<file path="src/rtl/fpu_pkg.sv">
// Shared types for the FPU request scheduler: opcode enum, op count and FSM state.
package fpu_pkg;

  typedef enum logic [3:0] {
    FADD  = 4'd0,
    FSUB  = 4'd1,
    FMUL  = 4'd2,
    FDIV  = 4'd3,
    FSQRT = 4'd4,
    FTOI  = 4'd5,
    FEQ   = 4'd6,
    FLT   = 4'd7,
    FLE   = 4'd8,
    ITOF  = 4'd9
  } fpu_op_t;

  localparam int unsigned FPU_NUM_OPS = 10;

  typedef enum logic [1:0] {
    StIdle,
    StIssue,
    StWait,
    StDone
  } fpu_sched_state_t;

  function automatic logic op_legal(input logic [3:0] op);
    return op < 4'(FPU_NUM_OPS);
  endfunction

endpackage

</file>
<file path="src/rtl/rr_arb2.sv">
// Two-way round-robin grant: on contention the requester not granted last wins.
module rr_arb2 (
  input  logic [1:0] req_valid,
  input  logic       last_grant,
  output logic       grant,
  output logic       grant_valid
);

  always_comb begin
    grant_valid = |req_valid;
    if (&req_valid) begin
      grant = ~last_grant;
    end else begin
      grant = ~req_valid[0];
    end
  end

endmodule

</file>
<file path="src/rtl/fpu_sched.sv">
// Shares one FPU between two requesters: round-robin accept, issue, wait, respond.
// Optional FPU_TIMEOUT_EN adds a watchdog that aborts WAIT after TIMEOUT cycles.
module fpu_sched
  import fpu_pkg::*;
#(
  parameter int unsigned TIMEOUT = 64
) (
  input  logic             clk,
  input  logic             reset,
  input  logic [1:0]       req_valid,
  output logic [1:0]       req_ready,
  input  logic [1:0][3:0]  req_op,
  input  logic [1:0]       req_mode,
  input  logic [1:0][31:0] req_a,
  input  logic [1:0][31:0] req_b,
  output logic [1:0]       rsp_valid,
  output logic [31:0]      rsp_data,
  output logic             rsp_err,
  output logic [31:0]      fpu_a,
  output logic [31:0]      fpu_b,
  output logic [3:0]       fpu_control,
  output logic             fpu_mode,
  output logic             fpu_go,
  input  logic [31:0]      fpu_c,
  input  logic             fpu_valid
);

  fpu_sched_state_t state_q, state_d;
  logic        last_grant_q, last_grant_d;
  logic        owner_q, owner_d;
  logic [31:0] a_q, a_d;
  logic [31:0] b_q, b_d;
  logic [3:0]  ctrl_q, ctrl_d;
  logic        mode_q, mode_d;
  logic [31:0] result_q, result_d;
  logic        err_q, err_d;

  logic grant;
  logic grant_valid;

  rr_arb2 u_arb (
    .req_valid   (req_valid),
    .last_grant  (last_grant_q),
    .grant       (grant),
    .grant_valid (grant_valid)
  );

`ifdef FPU_TIMEOUT_EN
  localparam int unsigned CntW = $clog2(TIMEOUT + 1);
  logic [CntW-1:0] cnt_q, cnt_d;

  always_ff @(posedge clk or posedge reset) begin
    if (reset) begin
      cnt_q <= '0;
    end else begin
      cnt_q <= cnt_d;
    end
  end
`else
  logic unused_timeout;
  assign unused_timeout = (TIMEOUT == 0);
`endif

  always_ff @(posedge clk or posedge reset) begin
    if (reset) begin
      state_q      <= StIdle;
      last_grant_q <= 1'b1;
      owner_q      <= 1'b0;
      a_q          <= '0;
      b_q          <= '0;
      ctrl_q       <= '0;
      mode_q       <= 1'b0;
      result_q     <= '0;
      err_q        <= 1'b0;
    end else begin
      state_q      <= state_d;
      last_grant_q <= last_grant_d;
      owner_q      <= owner_d;
      a_q          <= a_d;
      b_q          <= b_d;
      ctrl_q       <= ctrl_d;
      mode_q       <= mode_d;
      result_q     <= result_d;
      err_q        <= err_d;
    end
  end

  always_comb begin
    state_d      = state_q;
    last_grant_d = last_grant_q;
    owner_d      = owner_q;
    a_d          = a_q;
    b_d          = b_q;
    ctrl_d       = ctrl_q;
    mode_d       = mode_q;
    result_d     = result_q;
    err_d        = err_q;
`ifdef FPU_TIMEOUT_EN
    cnt_d        = cnt_q;
`endif
    unique case (state_q)
      StIdle: begin
        if (grant_valid) begin
          owner_d = grant;
          a_d     = req_a[grant];
          b_d     = req_b[grant];
          ctrl_d  = req_op[grant];
          mode_d  = req_mode[grant];
          if (op_legal(req_op[grant])) begin
            state_d = StIssue;
          end else begin
            // Illegal opcodes are answered without ever starting the FPU.
            result_d = '0;
            err_d    = 1'b1;
            state_d  = StDone;
          end
        end
      end
      StIssue: begin
        state_d = StWait;
`ifdef FPU_TIMEOUT_EN
        cnt_d   = '0;
`endif
      end
      StWait: begin
        if (fpu_valid) begin
          result_d = fpu_c;
          err_d    = 1'b0;
          state_d  = StDone;
`ifdef FPU_TIMEOUT_EN
        end else if (cnt_q == CntW'(TIMEOUT)) begin
          result_d = '0;
          err_d    = 1'b1;
          state_d  = StDone;
        end else begin
          cnt_d = cnt_q + 1'b1;
`endif
        end
      end
      StDone: begin
        last_grant_d = owner_q;
        state_d      = StIdle;
      end
      default: state_d = StIdle;
    endcase
  end

  always_comb begin
    req_ready = '0;
    // Gated by reset so the accept strobe is low while reset is held.
    if (state_q == StIdle && grant_valid && !reset) begin
      req_ready[grant] = 1'b1;
    end
    rsp_valid = '0;
    if (state_q == StDone) begin
      rsp_valid[owner_q] = 1'b1;
    end
    fpu_go      = (state_q == StIssue);
    rsp_data    = result_q;
    rsp_err     = err_q;
    fpu_a       = a_q;
    fpu_b       = b_q;
    fpu_control = ctrl_q;
    fpu_mode    = mode_q;
  end

endmodule

</file>
<file path="config.mk">
export PLATFORM = ihp-sg13g2
export DESIGN_NAME = fpu_sched
export DESIGN_NICKNAME = d
export VERILOG_FILES = /design/src/rtl/fpu_pkg.sv /design/src/rtl/rr_arb2.sv /design/src/rtl/fpu_sched.sv
export SDC_FILE = /design/constraint.sdc
export NUM_CORES = 1
export LEC_CHECK = 0
export ABC_AREA = 1
export BUFFER_PORTS_ARGS = -buffer_cell sg13g2_buf_2
export CAP_MARGIN = 20
export CELL_PAD_IN_SITES_DETAIL_PLACEMENT = 0
export CELL_PAD_IN_SITES_GLOBAL_PLACEMENT = 2
export CORE_MARGIN = 20
export CORE_UTILIZATION = 29
export DETAILED_ROUTE_END_ITERATION = 6
export GPL_TIMING_DRIVEN = 1
export PLACE_DENSITY_LB_ADDON = 0.3
export SETUP_SLACK_MARGIN = 0.05
export SKIP_LAST_GASP = 1
export SLEW_MARGIN = 20
export SYNTH_ARGS = -nofsm -noshare
export SYNTH_HDL_FRONTEND = slang
export SYNTH_SLANG_ARGS = --single-unit
</file>
<file path="constraint.sdc">
create_clock -name clk -period 3.4 [get_ports clk]
set_input_delay 0.51 -clock clk [delete_from_list [all_inputs] [get_ports clk]]
set_output_delay 0.51 -clock clk [all_outputs]
set_load 0.05 [all_outputs]
</file>
==> results of run 1 <==
-- cells in the mapped netlist (all sizes together) --
cell type,n
buf,53
dfrbpq,106
nand4,32
nor3,1
nand2b,1
mux2,1
a21o,1
inv,11
a21oi,69
o21ai,136
nand3,3
nor2,8
nand2,145
-- sequential cells by signal (all words and copies together) (netlist names), 2 cells and up --
signal,cells
fpu_a,32
fpu_b,32
rsp_data,32
fpu_control,4
state_q,2
-- cell usage in the layout, fill, tap and decap left out, drive strengths merged --
cell,n
a21o,1
a21oi,69
buf,384
dfrbpq,106
inv,17
mux2,1
nand2,145
nand2b,1
nand3,3
nand4,32
nor2,8
nor3,1
o21ai,136
-- cell type report --
cell class / instances / area (sq um)
clock buffer: 17 / 749
clock inverter: 6 / 32.7
inverter: 11 / 63.5
sequential: 106 / 5190
multi-input combinational: 397 / 3490
fill: 2017 / 18300
timing repair buffer: 367 / 3180
-- path summary, 6_finish.rpt --
check                              from  slack, ns            to
max                        req_valid[1]       1.53  rsp_data[12]
min                           fpu_b[26]       0.29     fpu_b[26]
max reg2reg                last_grant_q       1.61  rsp_data[12]
min reg2reg                   fpu_b[26]       0.29     fpu_b[26]
max in group asynchronous         reset       2.02     fpu_a[10]
min in group asynchronous         reset       0.57      fpu_b[2]
-- kinds of logic after synthesis --
group / count (synthesis)
AOI/OAI and AO/OA: 206
buffers and inverters: 64
DFF: 106
muxes: 1
and+or+nand+nor: 190
-- stage by stage --
| stage | cells | total power, W |
|---|---|---|
| 2_1_floorplan | 567 | 0.00458 |
| 3_3_place_gp | 881 | 0.00539 |
| 3_5_place_dp | 881 | 0.00541 |
| 4_1_cts | 904 | 0.00651 |
| 5_1_grt | 904 | 0.00677 |
| 6_report | 904 | 0.00645 |
-- metal layers --
layer / up-vias / track usage / part of all wire
Metal5: - / 0 / 0.00010
Metal4: 2 / 0.00359 / 0.018
Metal3: 59 / 0.135 / 0.48
Metal1: 2703 / - / -
Metal2: 2444 / 0.182 / 0.50
-- power by group through the flow --
stage	logic (W)	registers, W	clock network, W
finish	0.00258	0.00279	0.00108
global route	0.00278	0.00284	0.00115
CTS	0.00261	0.00279	0.00111
detailed placement	0.00261	0.00280	0
global placement	0.00259	0.00280	0
floorplan	0.000877	0.00370	0
-- tightest hold or removal path, cell delays in order, from the launching register on --
cell      delay, ns
dfrbpq_1       0.17
nand2_1        0.04
o21ai_1        0.04
==> reports/qor.csv, run 1 <==
stage,metric,value,unit
layout,n_diodes,0,
timing,final setup margin,1.53,ns
pwr,sequential power share,0.432,
layout,share of layout cells above drive strength 1,0.361,
route,routed wl Metal3,13.8,mm
floorplanning,Initial Utilization,0.299,
route,Iteration-0 DRC Markers,198,
min_path,Hold Path Class,register to register,
clock_network,Clock Sinks,106,
pwr,Clock power frac,0.167,
route,vias per cell,5.76,
floorplanning,row cnt,46,
place,# port buffers,281,
clock_network,post-cts hold buffer count,0,
timing,max-fanout violation count,1,
grt,first-pass GRT wire length,42.0,mm
flow_run,Max Cap Viol,0,
clock_network,CTS resizes,0,
pwr,pwr dens,508,mW/mm^2
timing,Final period util,0.551,
synth,Area contributors post-synth,"dfrbpq_1 (56%), o21ai_1 (13%), nand2_1 (9.5%), a21oi_1 (6.7%), nand4_1 (3.8%)",
pwr,worst vdd ir,0.00411,V
synth,sequential area share after synthesis,0.560,
synth,post-synthesis simple-gate area fraction,0.172,
route,drt first pass iters,4,
floorplanning,full die area,0.0479,sq mm
timing,RSZ-0062 raised after global routing,false,
grt,overall routing resource usage,0.0788,
clock_network,cts bufs inserted,17,
pwr,Comb power frac,0.400,
timing,skew final,0.00200,ns
route,Vias,5208,
worst_setup_path,"Max stage delay cell, worst path",buf_1,
clock_network,Clock transition at path regs,0.03,ns
worst_setup_path,"CP delay by family, top",buffers and inverters,
synth,Yosys warning count,1,
min_path,Hold Path Stages,2,
synth,syn nets,742,
worst_setup_path,worst-path cell chain,buf_2 -> nand2_2 -> nand2_2 -> buf_2 -> buf_1 -> nand2_1 -> o21ai_1 -> nand2_1 -> nand2_2 -> nand2_2 -> buf_1 -> buf_1 -> nand2_1 -> nand2_1,
pwr,cell-internal power,0.00397,W
route,wire length per cell,31.9,um
clock_network,worst skew pair latency,0.29,ns
worst_setup_path,reg2reg path depth,13,
worst_setup_path,Critical Path Source Type,primary input,
grt,largest net degree at the start of global routing,17,
place,Detail Placement HPWL,24.4,mm
run_status,failing checks,max-fanout violations,
timing,setup tns final,0,ns
timing,Tightest Pin Transition,0.311,ns
floorplanning,io pins,282,
timing,final hold viol count,0,
worst_setup_path,buffers plus inverters on the worst setup path,5,
worst_setup_path,Max stage delay on crit path,0.21,ns
synth,Seq cells post-synth,106,
clock_network,Max H-tree Level,4,
worst_setup_path,critical path type,primary input to register,
timing,Slew Limit Fails,0,
layout,"Core Util, Final",0.409,
worst_setup_path,CP max FO,8,
route,post-route Metal2 wirelength,14.4,mm
synth,Synth Cell Area,0.00928,sq mm
route,Metal4 WL,528,um
timing,Max Fclk,534,MHz
route,WL final,28.8,mm
pwr,sw power,0.00247,W
timing,Tmin final,1.87,ns
worst_setup_path,CP arrival,2.05,ns
timing,final setup fails,0,
timing,relative slew slack,0.876,
place,final RePlAce weighted congestion,0.599,
route,DRC violation count after routing,0,
synth,cell taking the most area after synthesis,dfrbpq_1,
clock_network,CTS Buffer Depth,2,
place,Setup WS pre-CTS,1.21,ns
synth,main combinational cell family by area after synthesis,compound AO/OA/AOI/OAI gates,
synth,unique cell type count in the Yosys netlist,19,
clock_network,Post-CTS Setup Inserts,0,
grt,Overflow after GRT,0,
clock_network,CTS root buf,buf_8,
worst_setup_path,worst path required time,3.57,ns
layout,Final Cell Area,0.0127,sq mm
pwr,P_leak,1220,nW
synth,Cells after Synth,567,
layout,P&R area growth vs syn,36.8,%
grt,initial antenna violation count,0,
timing,worst hold slack,0.286,ns
floorplanning,Die W,219,um
synth,complex-gate fraction of the synthesized area,0.202,
synth,post-synthesis mux area share,0.00196,
synth,post-synth top area share,0.560,
synth,xor/xnor cell area share of the yosys netlist,0,
floorplanning,CORE AREA,0.0310,sq mm
place,area post-placement,0.0119,sq mm
floorplanning,well tap count,0,
layout,Layout Nets,1075,
worst_setup_path,Stages on worst setup path,14,
floorplanning,Die Y,219,um
worst_setup_path,critical path endpoint category,register,
clock_network,CTS tree,built,
run_status,status,"complete, but fails checks",
grt,vias in the first global route,5697,
pwr,switching part of the total,0.384,
synth,Syn Area/Cell,16.4,sq um
route,post-route antenna net violation count,0,
(Power assumes the default switching activity.)
==> inputs of run 2 (changes only) <==
Settings changed: ABC_AREA 1 to 0.
Clock period 3.4 ns to 1.6 ns, I/O delays scaled along.
==> run 2 against run 1 <==
The flow still finishes with violations (max-fanout violations); design area increased by 1.3%; sequential cell count stayed put; global-route usage down 1.0 points; routed wire length decreased by 10%; critical endpoint is now req_ready[1]; largest cell class unchanged.
==> reports/qor.csv, run 2 <==
stage,metric,value,unit,change
run_status,status,"complete, but fails checks",,unchanged
run_status,failing checks,max-fanout violations,,unchanged
place,Detail Placement HPWL,22.1,mm,was 24.4 mm
place,final RePlAce weighted congestion,0.625,,was 0.599
clock_network,CTS Buffer Depth,2,,unchanged
place,area post-placement,0.0121,sq mm,was 0.0119 sq mm
floorplanning,full die area,0.0496,sq mm,was 0.0479 sq mm
timing,max-fanout violation count,1,,unchanged
synth,post-synth top area share,0.536,,was 0.560
grt,initial antenna violation count,0,,unchanged
clock_network,CTS resizes,0,,unchanged
layout,n_diodes,0,,unchanged
route,wire length per cell,34.5,um,was 31.9 um
route,Iteration-0 DRC Markers,146,,was 198
place,placed cell count,726,,was 881
layout,P&R area growth vs syn,32.9,%,was 36.8%
route,DRC violation count after routing,0,,unchanged
worst_setup_path,critical path type,register to primary output,,was primary input to register
timing,setup tns final,0,ns,unchanged
min_path,min-delay src,fpu_c[27],,was fpu_b[26]
clock_network,Max H-tree Level,4,,unchanged
synth,syn nets,577,,was 742
worst_setup_path,Worst setup startpoint,state_q[1],,was req_valid[1]
floorplanning,Die W,223,um,was 219 um
synth,Yosys warning count,1,,unchanged
clock_network,CTS tree,built,,unchanged
timing,relative slew slack,0.904,,was 0.876
timing,final setup fails,0,,unchanged
worst_setup_path,Critical Path Source Type,register,,was primary input
layout,share of layout cells above drive strength 1,0.427,,was 0.361
grt,first-pass GRT wire length,37.0,mm,was 42.0 mm
floorplanning,io pins,282,,unchanged
min_path,Hold Path Class,primary input to register,,was register to register
pwr,total power,0.0139,W,was 0.00645 W
grt,largest net degree at the start of global routing,17,,unchanged
layout,Multi-input gate area,0.00372,sq mm,was 0.00349 sq mm
floorplanning,row cnt,47,,was 46
synth,top-count cell post-synth,mux2_1,,was o21ai_1
clock_network,post-cts hold buffer count,0,,unchanged
clock_network,CTS root buf,buf_8,,unchanged
worst_setup_path,CP arrival,1.18,ns,was 2.05 ns
route,WL final,25.8,mm,was 28.8 mm
layout,fillers,2005,,was 2017
clock_network,Post-CTS Setup Inserts,0,,unchanged
pwr,P_leak,1320,nW,was 1220 nW
synth,Syn Area/Cell,24.1,sq um,was 16.4 sq um
pwr,pwr dens,1080,mW/mm^2,was 508 mW/mm^2
route,drt first pass iters,4,,unchanged
synth,Seq cells post-synth,106,,unchanged
worst_setup_path,critical path endpoint category,primary output,,was register
place,# port buffers,281,,unchanged
layout,"most common cell after layout, fill and taps aside",buf_2,,unchanged
grt,vias in the first global route,4859,,was 5697
synth,Area contributors post-synth,"dfrbpq_1 (54%), mux2_1 (26%), buf_16 (3.7%), a22oi_1 (3.6%), o21ai_1 (3.4%)",,"was dfrbpq_1 (56%), o21ai_1 (13%), nand2_1 (9.5%), a21oi_1 (6.7%), nand4_1 (3.8%)"
floorplanning,well tap count,0,,unchanged
timing,Tightest Pin Transition,0.240,ns,was 0.311 ns
pwr,worst vdd ir,0.00676,V,was 0.00411 V
layout,final cell count without fillers,749,,was 904
synth,predominant post-synthesis flop cell,dfrbpq_1,,unchanged
timing,skew final,0.00353,ns,was 0.00200 ns
worst_setup_path,worst path required time,1.36,ns,was 3.57 ns
layout,most frequent cells in the layout,"buf_2 (291), mux2_1 (138), dfrbpq_1 (106)",,"was buf_2 (282), o21ai_1 (136), nand2_1 (122)"
route,Vias,4156,,was 5208
layout,Reg area,0.00519,sq mm,unchanged
floorplanning,Initial Utilization,0.299,,about the same
floorplanning,CORE AREA,0.0324,sq mm,was 0.0310 sq mm
timing,final hold viol count,0,,unchanged
timing,Tmin final,1.42,ns,
clock_network,worst skew pair latency,0.30,ns,was 0.29 ns
synth,sequential area share after synthesis,0.536,,was 0.560
synth,synth cell count leaders,"mux2_1 (138), dfrbpq_1 (106), o21ai_1 (36)",,"was o21ai_1 (136), nand2_1 (122), dfrbpq_1 (106)"
timing,Max Fclk,705,MHz,
synth,Synth Cell Area,0.00968,sq mm,was 0.00928 sq mm
timing,Slew Limit Fails,0,,unchanged
synth,cell taking the most area after synthesis,dfrbpq_1,,unchanged
flow_run,Max Cap Viol,0,,unchanged
layout,"Core Util, Final",0.397,,was 0.409
route,post-route antenna net violation count,0,,unchanged
synth,unique cell type count in the Yosys netlist,23,,was 19
layout,Layout Nets,920,,was 1075
route,vias per cell,5.55,,was 5.76
clock_network,Clock transition at path regs,0.03,ns,about the same
clock_network,Clock Sinks,106,,unchanged
synth,Cells after Synth,402,,was 567
grt,Overflow after GRT,0,,unchanged
layout,Final Cell Area,0.0129,sq mm,was 0.0127 sq mm
timing,Final period util,0.886,,
grt,overall routing resource usage,0.0685,,was 0.0788
timing,RSZ-0062 raised after global routing,false,,unchanged
clock_network,cts bufs inserted,17,,unchanged
worst_setup_path,Critical R2R Launch,state_q[1],,was last_grant_q
worst_setup_path,CP max FO,8,,unchanged
floorplanning,Die Y,223,um,was 219 um
## run 2: metal layers
| metal | GRT usage | up-vias | wire [um] |
|---|---|---|---|
| Metal5 | 0 | - | 0 |
| Metal2 | 0.149 | 1901 | 12600 |
| Metal1 | - | 2235 | - |
| Metal3 | 0.127 | 20 | 13200 |
| Metal4 | 0 | 0 | 100 |
## run 2: per-stage QoR
step / setup WS (ns) / hold slack [ns]
floorplan: 0.224 / 0.272
global placement: 0.258 / 0.289
detailed placement: 0.212 / 0.296
CTS: 0.163 / 0.114
global route: 0.0820 / 0.115
finish: 0.182 / 0.142
## run 2: critical path: stages (launching register included)
cell	delay (ns)
dfrbpq_1	0.24
nor2_2	0.08
o21ai_1	0.11
buf_1	0.15
nor3_1	0.12
buf_2	0.18
## run 2: report_power, final
part	switching, W	internal (W)
sequential	0.000525	0.00544
combinational	0.00351	0.00214
clock	0.000763	0.00151
## run 2: final timing paths
path | to | slack (ns) | cells after the start
max in group asynchronous | fpu_a[27] | 0.91 | 4
worst min-delay path | rsp_data[27] | 0.14 | 3
worst max-delay path | req_ready[1] | 0.18 | 5
min in group asynchronous | owner_q | 0.21 | 2
worst min register to register | owner_q | 0.30 | 2
worst max register to register | rsp_data[12] | 0.35 | 6
## run 2: final cells by class
cell class / count / share of cell area
sequential: 106 / 0.404
multi-input combinational: 263 / 0.289
timing repair buffer: 354 / 0.245
clock buffer: 17 / 0.0582
clock inverter: 6 / 0.00254
inverter: 3 / 0.00141
## run 2: cells by family (layout without fill, tap and decap cells)
group / Yosys count / in the layout / share of synthesized area
buffers and inverters: 33 / 380 / 0.0793
AND/OR/NAND/NOR: 54 / 54 / 0.0519
AO/OA/AOI/OAI: 71 / 71 / 0.0737
multiplexers: 138 / 138 / 0.259
flip-flops: 106 / 106 / 0.536
==> inputs of run 3 (changes only) <==
Settings changed: CTS_CLUSTER_DIAMETER from default to 30, CTS_CLUSTER_SIZE from default to 4, PLACE_DENSITY from default to 0.85, PLACE_DENSITY_LB_ADDON 0.3 to default.
==> run 3 against run 2 <==
The run still ends with max-fanout violations unresolved; die area unchanged; sequential share of layout area increased by 0.17 points; clock skew decreased by 0.00071 ns; worst hold slack got worse by 0.0064 ns; critical endpoint unchanged; largest power group unchanged; highest routed layer unchanged.
==> reports/qor.csv, run 3 (synthesized netlist as in run 2, its figures left out) <==
stage,metric,value,unit,change
floorplanning,Initial Utilization,0.299,,unchanged
route,routed wl Metal3,12.8,mm,was 13.2 mm
layout,Reg area,0.00519,sq mm,unchanged
route,wire length per cell,33.6,um,was 34.5 um
route,Metal4 WL,42,um,was 100 um
pwr,switching part of the total,0.345,,was 0.346
pwr,P_leak,1320,nW,about the same
floorplanning,full die area,0.0496,sq mm,unchanged
clock_network,CTS tree,built,,unchanged
timing,Final period util,0.900,,was 0.886
layout,"most common cell after layout, fill and taps aside",buf_2,,unchanged
clock_network,Clock Sinks,106,,unchanged
timing,Tightest Pin Transition,0.249,ns,was 0.240 ns
timing,final hold viol count,0,,unchanged
floorplanning,io pins,282,,unchanged
place,Setup WS pre-CTS,0.333,ns,was 0.212 ns
route,DRC violation count after routing,0,,unchanged
pwr,pwr dens,1080,mW/mm^2,about the same
route,WL final,24.8,mm,was 25.8 mm
clock_network,Max H-tree Level,4,,unchanged
timing,Tmin final,1.44,ns,was 1.42 ns
worst_setup_path,worst-path cell chain,nor2_2 -> o21ai_1 -> buf_1 -> nor3_1 -> buf_2,,unchanged
worst_setup_path,"Max stage delay cell, worst path",dfrbpq_1,,unchanged
worst_setup_path,Critical Path Source Type,register,,unchanged
clock_network,Post-CTS Setup Inserts,0,,unchanged
floorplanning,Die Y,223,um,unchanged
worst_setup_path,critical path type,register to primary output,,unchanged
route,post-route Metal2 wirelength,12.0,mm,was 12.6 mm
timing,final setup margin,0.161,ns,was 0.182 ns
pwr,Comb power frac,0.407,,about the same
pwr,Clock power frac,0.164,,about the same
timing,final setup fails,0,,unchanged
worst_setup_path,R2R Setup Slk,0.44,ns,was 0.35 ns
floorplanning,CORE AREA,0.0324,sq mm,unchanged
layout,P&R area growth vs syn,32.3,%,was 32.9%
layout,share of layout cells above drive strength 1,0.431,,was 0.427
run_status,status,"complete, but fails checks",,unchanged
grt,vias in the first global route,4624,,was 4859
layout,fillers,2022,,was 2005
grt,Overflow after GRT,0,,unchanged
worst_setup_path,CP arrival,1.20,ns,was 1.18 ns
worst_setup_path,worst path required time,1.36,ns,about the same
floorplanning,well tap count,0,,unchanged
layout,Multi-input gate area,0.00372,sq mm,unchanged
grt,first-pass GRT wire length,35.5,mm,was 37.0 mm
layout,most frequent cells in the layout,"buf_2 (289), mux2_1 (138), dfrbpq_1 (106)",,"was buf_2 (291), mux2_1 (138), dfrbpq_1 (106)"
route,vias per cell,5.52,,was 5.55
flow_run,Max Cap Viol,0,,unchanged
floorplanning,Die W,223,um,unchanged
timing,max-fanout violation count,1,,unchanged
place,final RePlAce weighted congestion,0.612,,was 0.625
pwr,worst vdd ir,0.0104,V,was 0.00676 V
timing,relative slew slack,0.901,,was 0.904
timing,Max Fclk,695,MHz,was 705 MHz
place,Detail Placement HPWL,21.3,mm,was 22.1 mm
timing,Slew Limit Fails,0,,unchanged
timing,RSZ-0062 raised after global routing,true,,was false
route,post-route antenna net violation count,0,,unchanged
clock_network,worst skew pair latency,0.30,ns,about the same
grt,initial antenna violation count,0,,unchanged
place,# port buffers,281,,unchanged
floorplanning,row cnt,47,,unchanged
route,Iteration-0 DRC Markers,118,,was 146
clock_network,CTS Buffer Depth,2,,unchanged
clock_network,post-cts hold buffer count,0,,unchanged
run_status,failing checks,max-fanout violations,,unchanged
route,drt first pass iters,4,,unchanged
pwr,total power,0.0139,W,about the same
clock_network,CTS resizes,0,,unchanged
worst_setup_path,critical path endpoint category,primary output,,unchanged
clock_network,CTS root buf,buf_8,,unchanged
route,Vias,4084,,was 4156
pwr,sequential power share,0.430,,was 0.429
layout,Layout Nets,911,,was 920
timing,worst hold slack,0.135,ns,was 0.142 ns
timing,setup tns final,0,ns,unchanged
layout,n_diodes,0,,unchanged
clock_network,Clock transition at path regs,0.03,ns,about the same
pwr,sw power,0.00478,W,was 0.00480 W
route,Highest Signal Layer,Metal4,,unchanged
grt,largest net degree at the start of global routing,17,,unchanged
min_path,Hold Path Class,primary input to register,,unchanged
clock_network,cts bufs inserted,17,,unchanged
worst_setup_path,CP max FO,6,,was 8
timing,skew final,0.00282,ns,was 0.00353 ns
worst_setup_path,Max stage delay on crit path,0.23,ns,was 0.24 ns
pwr,cell-internal power,0.00907,W,was 0.00908 W
layout,"Core Util, Final",0.395,,was 0.397
grt,overall routing resource usage,0.0659,,was 0.0685
## run 3: power by group through the flow
stage	combinational (W)	sequential [W]	clock [W]
6_report	0.00564	0.00595	0.00227
3_3_place_gp	0.00568	0.00599	0
4_1_cts	0.00569	0.00598	0.00232
2_1_floorplan	0.00222	0.00793	0
5_1_grt	0.00598	0.00609	0.00241
3_5_place_dp	0.00571	0.00599	0
## run 3: stage by stage
step	instances	instance area (sq um)
floorplan	402	9680
global placement	717	12000
detailed placement	717	12000
CTS	740	12800
global route	740	12800
finish	740	12800
## run 3: worst max-delay path: cells and delay by family (launching register included)
| kind | cells | cell delay, ns |
|---|---|---|
| DFF | 1 | 0.23 |
| AOI/OAI and AO/OA | 1 | 0.09 |
| and+or+nand+nor | 2 | 0.24 |
| buffers and inverters | 2 | 0.33 |
## run 3: path summary, 6_finish.rpt
path / to / startpoint / depth (start not counted)
min in group asynchronous: state_q[0] / reset / 2
worst max-delay path: req_ready[1] / state_q[0] / 5
worst min-delay path: rsp_data[28] / fpu_c[28] / 3
worst max register to register: rsp_data[7] / state_q[1] / 6
worst min register to register: owner_q / owner_q / 2
max in group asynchronous: rsp_data[3] / reset / 4
## run 3: layout make-up
class | instances | share of cell area
Timing Repair Buffer | 345 | 0.242
Clock buffer | 17 | 0.0585
Inverter | 3 | 0.00142
Clock inverter | 6 | 0.00255
Sequential cell | 106 | 0.405
Multi-Input combinational cell | 263 | 0.290
## run 3: per-layer routing
metal	vias to the layer above	GRT usage
Metal1	2212	-
Metal2	1860	0.144
Metal3	12	0.121
Metal4	0	0
Metal5	-	0
